**src/rtl/nbit_down_counter_if.sv**
```systemverilog
// Control/status bundle for the N-bit loadable down counter.
// master drives load/clear/enable; slave returns count/busy/done.
interface nbit_down_counter_if #(
  parameter int N = 6
);
  logic         load;
  logic [N-1:0] load_value;
  logic         clear;
  logic         enable;
  logic         auto_reload;
  logic [N-1:0] count;
  logic         busy;
  logic         done;

  modport master (
    output load,
    output load_value,
    output clear,
    output enable,
    output auto_reload,
    input  count,
    input  busy,
    input  done
  );

  modport slave (
    input  load,
    input  load_value,
    input  clear,
    input  enable,
    input  auto_reload,
    output count,
    output busy,
    output done
  );
endinterface

```
**src/rtl/nbit_down_counter.sv**
```systemverilog
// N-bit loadable down counter/timer with one-shot or periodic reload.
// Optional decrement prescaler enabled by DOWN_COUNTER_PRESCALE_EN.
module nbit_down_counter #(
  parameter int N        = 6,
  parameter int PRESCALE = 4
) (
  input  logic                   clock,
  input  logic                   reset,
  nbit_down_counter_if.slave     bus
);

  localparam logic [0:0] S_IDLE = 1'b0;
  localparam logic [0:0] S_RUN  = 1'b1;

  if (N < 2) begin : g_bad_n
    $error("nbit_down_counter: N must be >= 2");
  end
  if (PRESCALE < 2) begin : g_bad_pre
    $error("nbit_down_counter: PRESCALE must be >= 2");
  end

  logic [0:0]   r_state;
  logic [N-1:0] r_count;
  logic [N-1:0] r_reload;
  logic         r_done;

  logic [0:0]   w_state_nx;
  logic [N-1:0] w_count_nx;
  logic [N-1:0] w_reload_nx;
  logic         w_done_nx;

  logic w_run;
  logic w_tick;
  logic w_step;
  logic w_at_one;
  logic w_lv_zero;

  // Mutually exclusive action selects encode clear > load > step > hold.
  logic w_do_clr;
  logic w_do_ld;
  logic w_do_ld0;
  logic w_do_term;
  logic w_do_dec;

  assign w_run     = (r_state == S_RUN);
  assign w_at_one  = (r_count == N'(1));
  assign w_lv_zero = (bus.load_value == '0);

`ifdef DOWN_COUNTER_PRESCALE_EN
  localparam int PW = (PRESCALE > 1) ? $clog2(PRESCALE) : 1;
  localparam logic [PW-1:0] PRE_MAX = PW'(PRESCALE - 1);

  logic [PW-1:0] r_pre;

  assign w_tick = (r_pre == PRE_MAX);

  always_ff @(posedge clock or negedge reset) begin
    if (!reset) begin
      r_pre <= '0;
    end else if (bus.clear || bus.load) begin
      r_pre <= '0;
    end else if (w_run && bus.enable) begin
      if (w_tick) r_pre <= '0;
      else        r_pre <= r_pre + PW'(1);
    end
  end
`else
  assign w_tick = 1'b1;
`endif

  assign w_step    = w_run && bus.enable && w_tick;
  assign w_do_clr  = bus.clear;
  assign w_do_ld   = !bus.clear && bus.load && !w_lv_zero;
  assign w_do_ld0  = !bus.clear && bus.load && w_lv_zero;
  assign w_do_term = !bus.clear && !bus.load && w_step && w_at_one;
  assign w_do_dec  = !bus.clear && !bus.load && w_step && !w_at_one;

  always_comb begin
    w_state_nx  = r_state;
    w_count_nx  = r_count;
    w_reload_nx = r_reload;
    w_done_nx   = 1'b0;
    unique case (1'b1)
      w_do_clr: begin
        w_count_nx = '0;
        w_state_nx = S_IDLE;
      end
      w_do_ld: begin
        w_count_nx  = bus.load_value;
        w_reload_nx = bus.load_value;
        w_state_nx  = S_RUN;
      end
      w_do_ld0: begin
        w_count_nx = '0;
        w_state_nx = S_IDLE;
      end
      w_do_term: begin
        w_done_nx = 1'b1;
        // Periodic mode skips the 1->0 step so the period is exactly L.
        if (bus.auto_reload) begin
          w_count_nx = r_reload;
        end else begin
          w_count_nx = '0;
          w_state_nx = S_IDLE;
        end
      end
      w_do_dec: begin
        w_count_nx = r_count - N'(1);
      end
      default: begin
      end
    endcase
  end

  always_ff @(posedge clock or negedge reset) begin
    if (!reset) begin
      r_state  <= S_IDLE;
      r_count  <= '0;
      r_reload <= '0;
      r_done   <= 1'b0;
    end else begin
      r_state  <= w_state_nx;
      r_count  <= w_count_nx;
      r_reload <= w_reload_nx;
      r_done   <= w_done_nx;
    end
  end

  assign bus.count = r_count;
  assign bus.busy  = w_run;
  assign bus.done  = r_done;

endmodule

```
**src/flat_wrapper.sv**
```systemverilog
// flat-port wrapper written by rule: the top's interface ports become plain ports
module nbit_down_counter_flat 
#(
  parameter int N        = 6,
  parameter int PRESCALE = 4
)
  (clock, reset, bus_load, bus_load_value, bus_clear, bus_enable, bus_auto_reload, bus_count, bus_busy, bus_done);
  nbit_down_counter_if #(.N(N)) bus_i ();
  input  logic clock;
  input  logic reset;
  input wire logic [$bits(bus_i.load)-1:0] bus_load;
  input wire logic [$bits(bus_i.load_value)-1:0] bus_load_value;
  input wire logic [$bits(bus_i.clear)-1:0] bus_clear;
  input wire logic [$bits(bus_i.enable)-1:0] bus_enable;
  input wire logic [$bits(bus_i.auto_reload)-1:0] bus_auto_reload;
  output wire logic [$bits(bus_i.count)-1:0] bus_count;
  output wire logic [$bits(bus_i.busy)-1:0] bus_busy;
  output wire logic [$bits(bus_i.done)-1:0] bus_done;
  assign bus_i.load = bus_load;
  assign bus_i.load_value = bus_load_value;
  assign bus_i.clear = bus_clear;
  assign bus_i.enable = bus_enable;
  assign bus_i.auto_reload = bus_auto_reload;
  assign bus_count = bus_i.count;
  assign bus_busy = bus_i.busy;
  assign bus_done = bus_i.done;
  nbit_down_counter #(.N(N), .PRESCALE(PRESCALE)) u_core (.clock(clock), .reset(reset), .bus(bus_i));
endmodule
```
**config.mk**
```make
export PLATFORM = asap7
export DESIGN_NAME = nbit_down_counter_flat
export DESIGN_NICKNAME = d
export VERILOG_FILES = /design/src/rtl/nbit_down_counter_if.sv /design/src/rtl/nbit_down_counter.sv /design/src/flat_wrapper.sv
export SDC_FILE = /design/constraint.sdc
export NUM_CORES = 1
export LEC_CHECK = 0
export BUFFER_PORTS_ARGS = -buffer_cell BUFx2_ASAP7_75t_R
export CORE_ASPECT_RATIO = 0.5
export CORE_MARGIN = 1
export CORE_UTILIZATION = 39
export CORNER = TC
export CTS_CLUSTER_DIAMETER = 15
export CTS_CLUSTER_SIZE = 40
export DETAILED_ROUTE_END_ITERATION = 6
export HOLD_SLACK_MARGIN = 15.0
export PLACE_DENSITY_LB_ADDON = 0.2
export REMOVE_ABC_BUFFERS = 1
export SYNTH_ARGS = -nofsm -noshare
export SYNTH_HDL_FRONTEND = slang
export SYNTH_SLANG_ARGS = --single-unit
```
**constraint.sdc**
```tcl
# times in ps, capacitances in fF
create_clock -name clock -period 353 [get_ports clock]
set_input_delay 35.3 -clock clock [delete_from_list [all_inputs] [get_ports clock]]
set_output_delay 35.3 -clock clock [all_outputs]
set_load 2 [all_outputs]
```
==> metrics, run 1 <==
status=finished clean; most frequent cells in the layout=30 x BUFx2, 15 x INVx1, 14 x DFFASRHQNx1, 14 x TIEHIx1, 9 x OA21x2; first-pass GRT wire length=437 um; DRT antenna net count=0; Multi-input gate area=6.62 um^2; Clock Skew=3.14 ps; Tmin final=287 ps; Worst Max-Slew Pin Slew=72.2 ps; cell area power density=7380 nW/um^2; WHS=22.7 ps; Storage cell area=5.31 um^2; critical path peak fanout=9; Design Area, Final=16.5 um^2; net switching power=43.8 uW; vias in the first global route=944; internal power=77.9 uW; I/O Pins=20; Worst EP arrival=317 ps; RSZ-0062 raised after global routing=false; Nets=146; post-synth cell types=28; Seq/Total Area, Yosys=40.0%; CTS clk-pin slew, worst paths=28 ps; total CTS buffers=3; vias per inst=6.65; Clock Tree Buf Depth=2; H-tree depth reported by CTS=1; setup tns final=0 ps; async set or reset register ratio after synthesis=100%; Hold Vio Cnt, Final=0; Sequential Power Share=40.2%; ant diodes=0; Post-Synthesis Cells=94; relative slew slack=77.5%; Avg Inst Size Synth=0.141 um^2; Setup CP Type=flip-flop to flip-flop; clock power share=28.4%; postcts setup bufs=0; max-capacitance violation count=0; Fmax=3480 MHz; # rows=14; Ys Warns=1; Finish-stage setup viols=0; FF+latch count, synth=14; Slew Viols, Final=0; die height=6.12 um; initial DRC count=18; final period utilization=81.3%; gp weighted congestion=0.538; DRC viols=0; drt total wl=277 um; post-detail-place hpwl=215 um; logic gate share of total power=31.4%; gr busiest metal=M2; Worst-Skew Late Latency=44 ps; peak supply drop=1.13 mV; Die W=10.2 um; Core ar.=31.0 um^2; wire per inst=1.72 um; root buffer cell=BUFx2; Post-DP Area=15.5 um^2; Layout Area Growth over Synthesis=24.4%; GR Overflow Total=0; overall via count from detail_route=1071; Startpoint Class=flip-flop; Worst Setup End Kind=flip-flop; layout cell share with drive strength beyond 1=39.1%; M3 Use GR=9.83%; required time of the worst setup path=383 ps; maximum number of pins on one net before global-route repair=15; TritonCTS clock tree=built; Hold Path Class=input port to async pin; M2 Usage GRT=14.1%; IO Port Bufs=19; TritonRoute pass-1 iters=2; GR M4 Demand/Resource=3.21%; clock sink count=14; GRT Total Usage=5.82%; commonest non-fill, non-tap cell in the layout=BUFx2; die area=62.7 um^2; Post-synth top flop=DFFASRHQNx1; Leak Pwr=0.00978 uW; Starting Density=42.7%; Fill cells=166; Mapped Area=13.3 um^2; Sw Share=36.0%
## worst max-delay path, cell delays in order (launching register included)
cell         delay (ps)
DFFASRHQNx1          86
INVx2                19
AND4x2               45
AND3x1               57
AO221x1              39
OA211x2              27
## path summary, 6_finish.rpt
path,from,to,slack (ps),cells past startpoint
max in group asynchronous,reset,u_core.bus.count[1],310,3
worst min-delay path,reset,u_core.r_reload[4],23,3
worst max register to register,u_core.bus.count[0],u_core.bus.count[3],66,5
min in group clock,bus_load,u_core.r_reload[5],28,2
worst min register to register,u_core.bus.count[4],u_core.bus.count[4],66,1
worst max-delay path,u_core.bus.count[0],u_core.bus.count[3],66,5
## timing repair
action	4_1_cts	5_1_grt
hold buffers	6	2
hold endpoints to repair	18	2
resized for setup	0	0
## metrics by stage
stage,setup WS (ps),total power (uW),cells,utilization (%)
floorplan,76.9,75.8,102,-
global placement,72.2,86.8,149,50.0
detailed placement,69.6,86.9,149,50.0
CTS,67.6,122,159,52.7
global route,59.9,126,161,53.1
finish,66.0,122,161,53.1
## Yosys cell counts (2+ instances only)
cell | count | share of area, %
AOI21x1 | 5 | 4.4
BUFx2 | 3 | 1.7
DFFASRHQNx1 | 14 | 40
INVx2 | 2 | 0.88
NAND2x1 | 6 | 4.0
OA21x2 | 9 | 6.9
INVx1 | 15 | 5.0
AO221x1 | 2 | 2.2
AND2x2 | 2 | 1.3
AOI221x1 | 3 | 4.6
OR5x1 | 2 | 1.8
AND4x1 | 2 | 1.5
AO32x1 | 5 | 4.4
OA211x2 | 2 | 1.8
BUFx6f | 2 | 2.2
AO21x1 | 4 | 2.6
OR2x2 | 2 | 1.3
AOI211x1 | 2 | 2.6
OAI21x1 | 3 | 2.6
## sequential cells by signal, summed over array words and instances (netlist names)
signal and cells:
u_core.r_reload 6, u_core.bus.done 1, u_core.bus.count 6, u_core.bus.busy 1
## area by class of cell
class                   count  share of cell area, %
well taps                  28                   4.95
flip-flops and latches     14                   32.2
tie cells                  14                   3.71
repair buffers             27                   11.9
multi-input cells          57                   40.1
clock buffers               4                   2.39
inverters                  17                   4.69
## cells by family (layout without fill, tap and decap cells)
logic type             Yosys count  after routing  synth area share (%)
AO/OA/AOI/OAI                   37             37                  35.2
other                            1             14                 0.330
buffers and inverters           22             48                  9.68
AND/OR/NAND/NOR                 20             20                  14.7
flip-flops                      14             14                  40.0
## power by group through the flow
stage | clock (uW) | sequential (uW) | combinational (uW)
after floorplan | 0 | 49.2 | 26.5
after global placement | 0 | 50.1 | 36.7
after detailed placement | 0 | 50.1 | 36.8
after CTS | 34.7 | 49.0 | 38.0
after global routing | 36.3 | 49.5 | 40.3
final | 34.5 | 49.0 | 38.2
## layer usage
layer	routed length, um	part of all wire (%)	vias to the layer above
M7	0	0	-
M6	0	0	0
M5	8	2.9	0
M4	40	14	14
M3	119	43	84
M2	109	39	569
M1	-	-	404
Power figures use the tool's default switching activity.
==> inputs of run 2 (changes only) <==
==> constraint.sdc (replaced) <==
# times in ps, capacitances in fF
create_clock -name clock -period 290 [get_ports clock]
set_input_delay 29 -clock clock [delete_from_list [all_inputs] [get_ports clock]]
set_output_delay 29 -clock clock [all_outputs]
set_load 2 [all_outputs]
==> run 2 against run 1 <==
Compared with the run above:
- register-to-register slack got worse by 54 ps
- final cell count rose by 3.7%
- worst setup slack got worse by 54 ps
- non-clock buffer count rose by 6
- first-iteration DRC count rose by 50%
- combinational power rose by 45%
- die area did not move
- global-route usage rose by 0.36 points
- sequential share of layout area fell by 0.99 points
- critical path type unchanged
- largest power group unchanged
- highest routed layer unchanged
==> metrics, run 2 (synthesis gave the netlist of run 1 again) <==
Worst Setup End Kind=flip-flop; Startpoint Class=flip-flop; DRC viols=0 (unchanged); relative slew slack=75.7% (-1.7 points); gp weighted congestion=0.526 (-2.2%); Clock Skew=3.46 ps (+0.327 ps); vias in the first global route=982 (+4.0%); max-capacitance violation count=0 (unchanged); RSZ-0062 raised after global routing=false; Tmin final=278 ps (-9.19 ps); status=finished clean; Nets=152 (+4.1%); clock sink count=14 (unchanged); Layout Area Growth over Synthesis=28.4%; # rows=14 (unchanged); commonest non-fill, non-tap cell in the layout=BUFx2; Worst EP arrival=305 ps (-12 ps); Die W=10.2 um (unchanged); clock power share=27.6% (-0.8 points); Sequential Power Share=36.3% (-3.9 points); GR Overflow Total=0 (unchanged); Starting Density=42.7% (unchanged); drt total wl=292 um (+5.4%); Slew Viols, Final=0 (unchanged); Fmax=3600 MHz (+3.3%); setup tns final=0 ps (unchanged); Reg2Reg Depth=5 (unchanged); ant diodes=0 (unchanged); I/O Pins=20 (unchanged); post-detail-place hpwl=229 um (+6.6%); overall via count from detail_route=1089 (+1.7%); first-pass GRT wire length=465 um (+6.4%); Worst-Skew Late Latency=44 ps (about the same); root buffer cell=BUFx2; Worst Max-Slew Pin Slew=77.7 ps (+5.53 ps); DRT antenna net count=0 (unchanged); placed insts=155 (+4.0%); Fill cells=202 (+22%); WHS=15.7 ps (-6.98 ps); GRT Total Usage=6.18% (+0.36 points); final period utilization=95.8% (+14 points); Final Non-Filler Cells=167 (+3.7%); Final Util=54.8% (+1.7 points); internal power=98.4 uW (+26%); TritonCTS clock tree=built; net switching power=54.4 uW (+24%); Sw Share=35.6% (-0.37 points); most frequent cells in the layout=30 x BUFx2, 15 x INVx1, 14 x DFFASRHQNx1, 14 x TIEHIx1, 9 x OA21x2; reg2reg setup slack=12 ps (-54 ps); initial DRC count=27 (+9); cell area power density=8980 nW/um^2 (+22%); required time of the worst setup path=318 ps (-66 ps); critical path peak fanout=9 (unchanged); Clock Tree Buf Depth=2 (unchanged); Hold Path Class=input port to async pin; total CTS buffers=3 (unchanged); TritonRoute pass-1 iters=2 (unchanged); wire per inst=1.75 um (+1.6%); logic gate share of total power=36.1% (+4.7 points); Hold Vio Cnt, Final=0 (unchanged); peak supply drop=2.02 mV (+78%); CTS clk-pin slew, worst paths=28 ps (about the same); maximum number of pins on one net before global-route repair=15 (unchanged); Setup CP Type=flip-flop to flip-flop; Leak Pwr=0.0105 uW (+7.1%); die height=6.12 um (unchanged); H-tree depth reported by CTS=1 (unchanged); Core ar.=31.0 um^2 (unchanged); vias per inst=6.52 (-2.0%); layout cell share with drive strength beyond 1=41.7% (+2.6 points); IO Port Bufs=19 (unchanged); die area=62.7 um^2 (unchanged); Finish-stage setup viols=0 (unchanged)
==> run 2: changes by cell type in the layout (fill, tap and decap cells not counted), sizes merged <==
cell,change
BUF,+6
==> run 2: per-layer routing <==
layer,up-vias,track usage [%],wire length [um]
M1,416,-,-
M2,582,14.9,116
M3,76,10.5,125
M4,15,3.67,41
M5,0,1.25,9
M6,0,0,0
M7,-,0,0
==> run 2: power groups by stage <==
stage               Clock (uW)  Combinational (uW)  Sequential [uW]
finish                    42.1                55.2             55.5
global route              44.5                58.0             56.0
CTS                       42.4                55.2             55.6
detailed placement           0                53.4             57.0
global placement             0                53.1             56.9
floorplan                    0                32.3             59.9
==> run 2: repair_timing <==
action,in CTS,in global routing
gates resized for setup,0,0
hold endpoints to repair,21,0
hold buffers,8,0
setup buffers,0,0
endpoints found under the setup margin,0,0
==> run 2: stage by stage <==
stage	setup slack (ps)	total power, uW	area (um^2)
2_1_floorplan	13.9	92.2	13.3
3_3_place_gp	23.7	110	16.0
3_5_place_dp	17.5	110	16.0
4_1_cts	13.9	153	17.0
5_1_grt	9.41	158	17.0
6_report	12.2	153	17.0
==> run 2: path summary, 6_finish.rpt <==
check,start,end
setup / recovery,u_core.bus.busy,u_core.bus.count[5]
hold / removal,reset,u_core.r_reload[2]
setup reg to reg,u_core.bus.busy,u_core.bus.count[5]
hold reg to reg,u_core.bus.count[4],u_core.bus.count[4]
max in group asynchronous,reset,u_core.bus.count[5]
min in group clock,bus_load_value[2],u_core.r_reload[2]
==> run 2: area by class of cell <==
cell class	instances	area, um^2	area share (%)
Tie cell	14	0.612	3.60
Tap cell	28	0.816	4.80
Clock buffer	4	0.394	2.31
Multi-Input combinational cell	57	6.62	38.9
Inverter	17	0.773	4.54
Sequential cell	14	5.31	31.2
Timing Repair Buffer	33	2.49	14.7
==> run 2: worst max-delay path: stages (launching register included) <==
cell and delay [ps]:
DFFASRHQNx1 74, INVx2 20, AND5x1 44, AND3x1 57, AO221x1 40, OA211x2 26
==> inputs of run 3 (changes only) <==
==> constraint.sdc (replaced) <==
# times in ps, capacitances in fF
create_clock -name clock -period 325 [get_ports clock]
set_input_delay 32.5 -clock clock [delete_from_list [all_inputs] [get_ports clock]]
set_output_delay 32.5 -clock clock [all_outputs]
set_load 2 [all_outputs]
==> run 3 against run 2 <==
Compared with the run above:
- die area is the same
- flip-flop and latch count is the same
- worst setup slack gained 35 ps
- routed wire length shrank 5.5%
- global-route usage shrank 0.31 points
- critical path depth is the same
- clock-buffer cell count is the same
- total power shrank 12%
- critical endpoint is now u_core.bus.count[3]
- largest cell class unchanged
- largest power group unchanged
==> metrics, run 3 (synthesis gave the netlist of run 1 again) <==
status=finished clean; peak supply drop=1.66 mV (-18%); critical path peak fanout=9 (unchanged); CTS clk-pin slew, worst paths=27 ps (about the same); required time of the worst setup path=353 ps (+35 ps); die area=62.7 um^2 (unchanged); most frequent cells in the layout=30 x BUFx2, 15 x INVx1, 14 x DFFASRHQNx1, 14 x TIEHIx1, 9 x OA21x2; DRT antenna net count=0 (unchanged); Fmax=3600 MHz (about the same); Worst EP arrival=306 ps (about the same); commonest non-fill, non-tap cell in the layout=BUFx2; GR Overflow Total=0 (unchanged); WHS=19.3 ps (+3.60 ps); vias in the first global route=978 (-0.41%); Design Area, Final=16.8 um^2 (-1.0%); RSZ-0062 raised after global routing=false; Starting Density=42.7% (unchanged); relative slew slack=76.7% (+1.0 points); Finish-stage setup viols=0 (unchanged); Layout Area Growth over Synthesis=27.1%; Clock Skew=2.95 ps (-0.514 ps); Nets=150 (-1.3%); overall via count from detail_route=1089 (unchanged); Core ar.=31.0 um^2 (unchanged); Slew Viols, Final=0 (unchanged); gp weighted congestion=0.524 (-0.46%); # rows=14 (unchanged); total of cells resized after clock tree synthesis=0 (unchanged); wire per inst=1.67 um (-4.3%); first-pass GRT wire length=445 um (-4.3%); Hold-fix buffers, CTS=8 (unchanged); Leak Pwr=0.0102 uW (-2.2%); IO Port Bufs=19 (unchanged); Worst-Skew Late Latency=44 ps (about the same); I/O Pins=20 (unchanged); maximum number of pins on one net before global-route repair=15 (unchanged); TritonRoute pass-1 iters=3 (+1); drt total wl=276 um (-5.5%); ant diodes=0 (unchanged); final period utilization=85.4% (-10 points); setup tns final=0 ps (unchanged); Storage cell area=5.31 um^2 (unchanged); DRC viols=0 (unchanged); total CTS buffers=3 (unchanged); post-detail-place hpwl=216 um (-5.5%); Multi-input gate area=6.62 um^2 (unchanged); Hold Path Class=input port to async pin; Hold Vio Cnt, Final=0 (unchanged); Post-DP Area=15.9 um^2 (-1.1%); root buffer cell=BUFx2; clock sink count=14 (unchanged); H-tree depth reported by CTS=1 (unchanged); Fill cells=186 (-7.9%); Worst Setup End Kind=flip-flop; initial DRC count=41 (+52%); Setup CP Type=flip-flop to flip-flop; max-capacitance violation count=0 (unchanged); layout cell share with drive strength beyond 1=40.9% (-0.85 points); die height=6.12 um (unchanged); GRT Total Usage=5.87% (-0.31 points); Clock Tree Buf Depth=2 (unchanged); Die W=10.2 um (unchanged); Tmin final=278 ps (-0.260 ps); vias per inst=6.60 (+1.2%); postcts setup bufs=0 (unchanged); cell area power density=8030 nW/um^2 (-11%); Tot Pwr=135 uW (-12%); Worst Max-Slew Pin Slew=74.4 ps (-3.26 ps); TritonCTS clock tree=built; Startpoint Class=flip-flop
run 3: cell count changes in the layout (fill, tap and decap cells not counted):
cell and delta:
BUFx3 -2
run 3: path summary, 6_finish.rpt:
check                           cells after the start                  end           startpoint  slack [ps]
worst max-delay path                                5  u_core.bus.count[3]      u_core.bus.busy          47
worst min-delay path                                3   u_core.r_reload[0]                reset          19
worst max register to register                      5  u_core.bus.count[3]      u_core.bus.busy          47
worst min register to register                      1  u_core.bus.count[4]  u_core.bus.count[4]          66
max in group asynchronous                           3  u_core.bus.count[4]                reset         285
min in group clock                                  2   u_core.r_reload[5]             bus_load          24
run 3: power by group:
group,switching [uW],leakage [uW],internal [uW]
Sequential,3.82,0.00234,46.1
Clock,17.8,0.000443,19.8
Combinational,26.7,0.00745,21.1
Total,48.3,0.0102,87.0
run 3: worst max-delay path: stages, from the launching register on:
cell,delay [ps]
DFFASRHQNx1,74
INVx2,21
AND5x1,45
AND3x1,55
AO221x1,39
OA211x2,26
run 3: cell type report:
type,instances,area share [%]
multi-input cells,57,39.3
repair buffers,31,13.8
tie cells,14,3.64
inverters,17,4.59
well taps,28,4.85
clock buffers,4,2.34
flip-flops and latches,14,31.5
run 3: metrics by stage:
stage	cells	worst slack, ps	util, %
floorplan	102	48.9	-
global placement	153	59.0	51.1
detailed placement	153	53.6	51.1
CTS	165	47.3	54.3
global route	165	39.3	54.3
finish	165	47.5	54.3
run 3: routing by layer:
| layer | wire length, um | part of all wire (%) | global-route usage (%) |
|---|---|---|---|
| M2 | 113 | 41 | 13.3 |
| M3 | 116 | 42 | 10.6 |
| M4 | 37 | 13 | 3.61 |
| M5 | 8 | 2.9 | 1.33 |
| M6 | 0 | 0 | 0 |
| M7 | 0 | 0 | 0 |
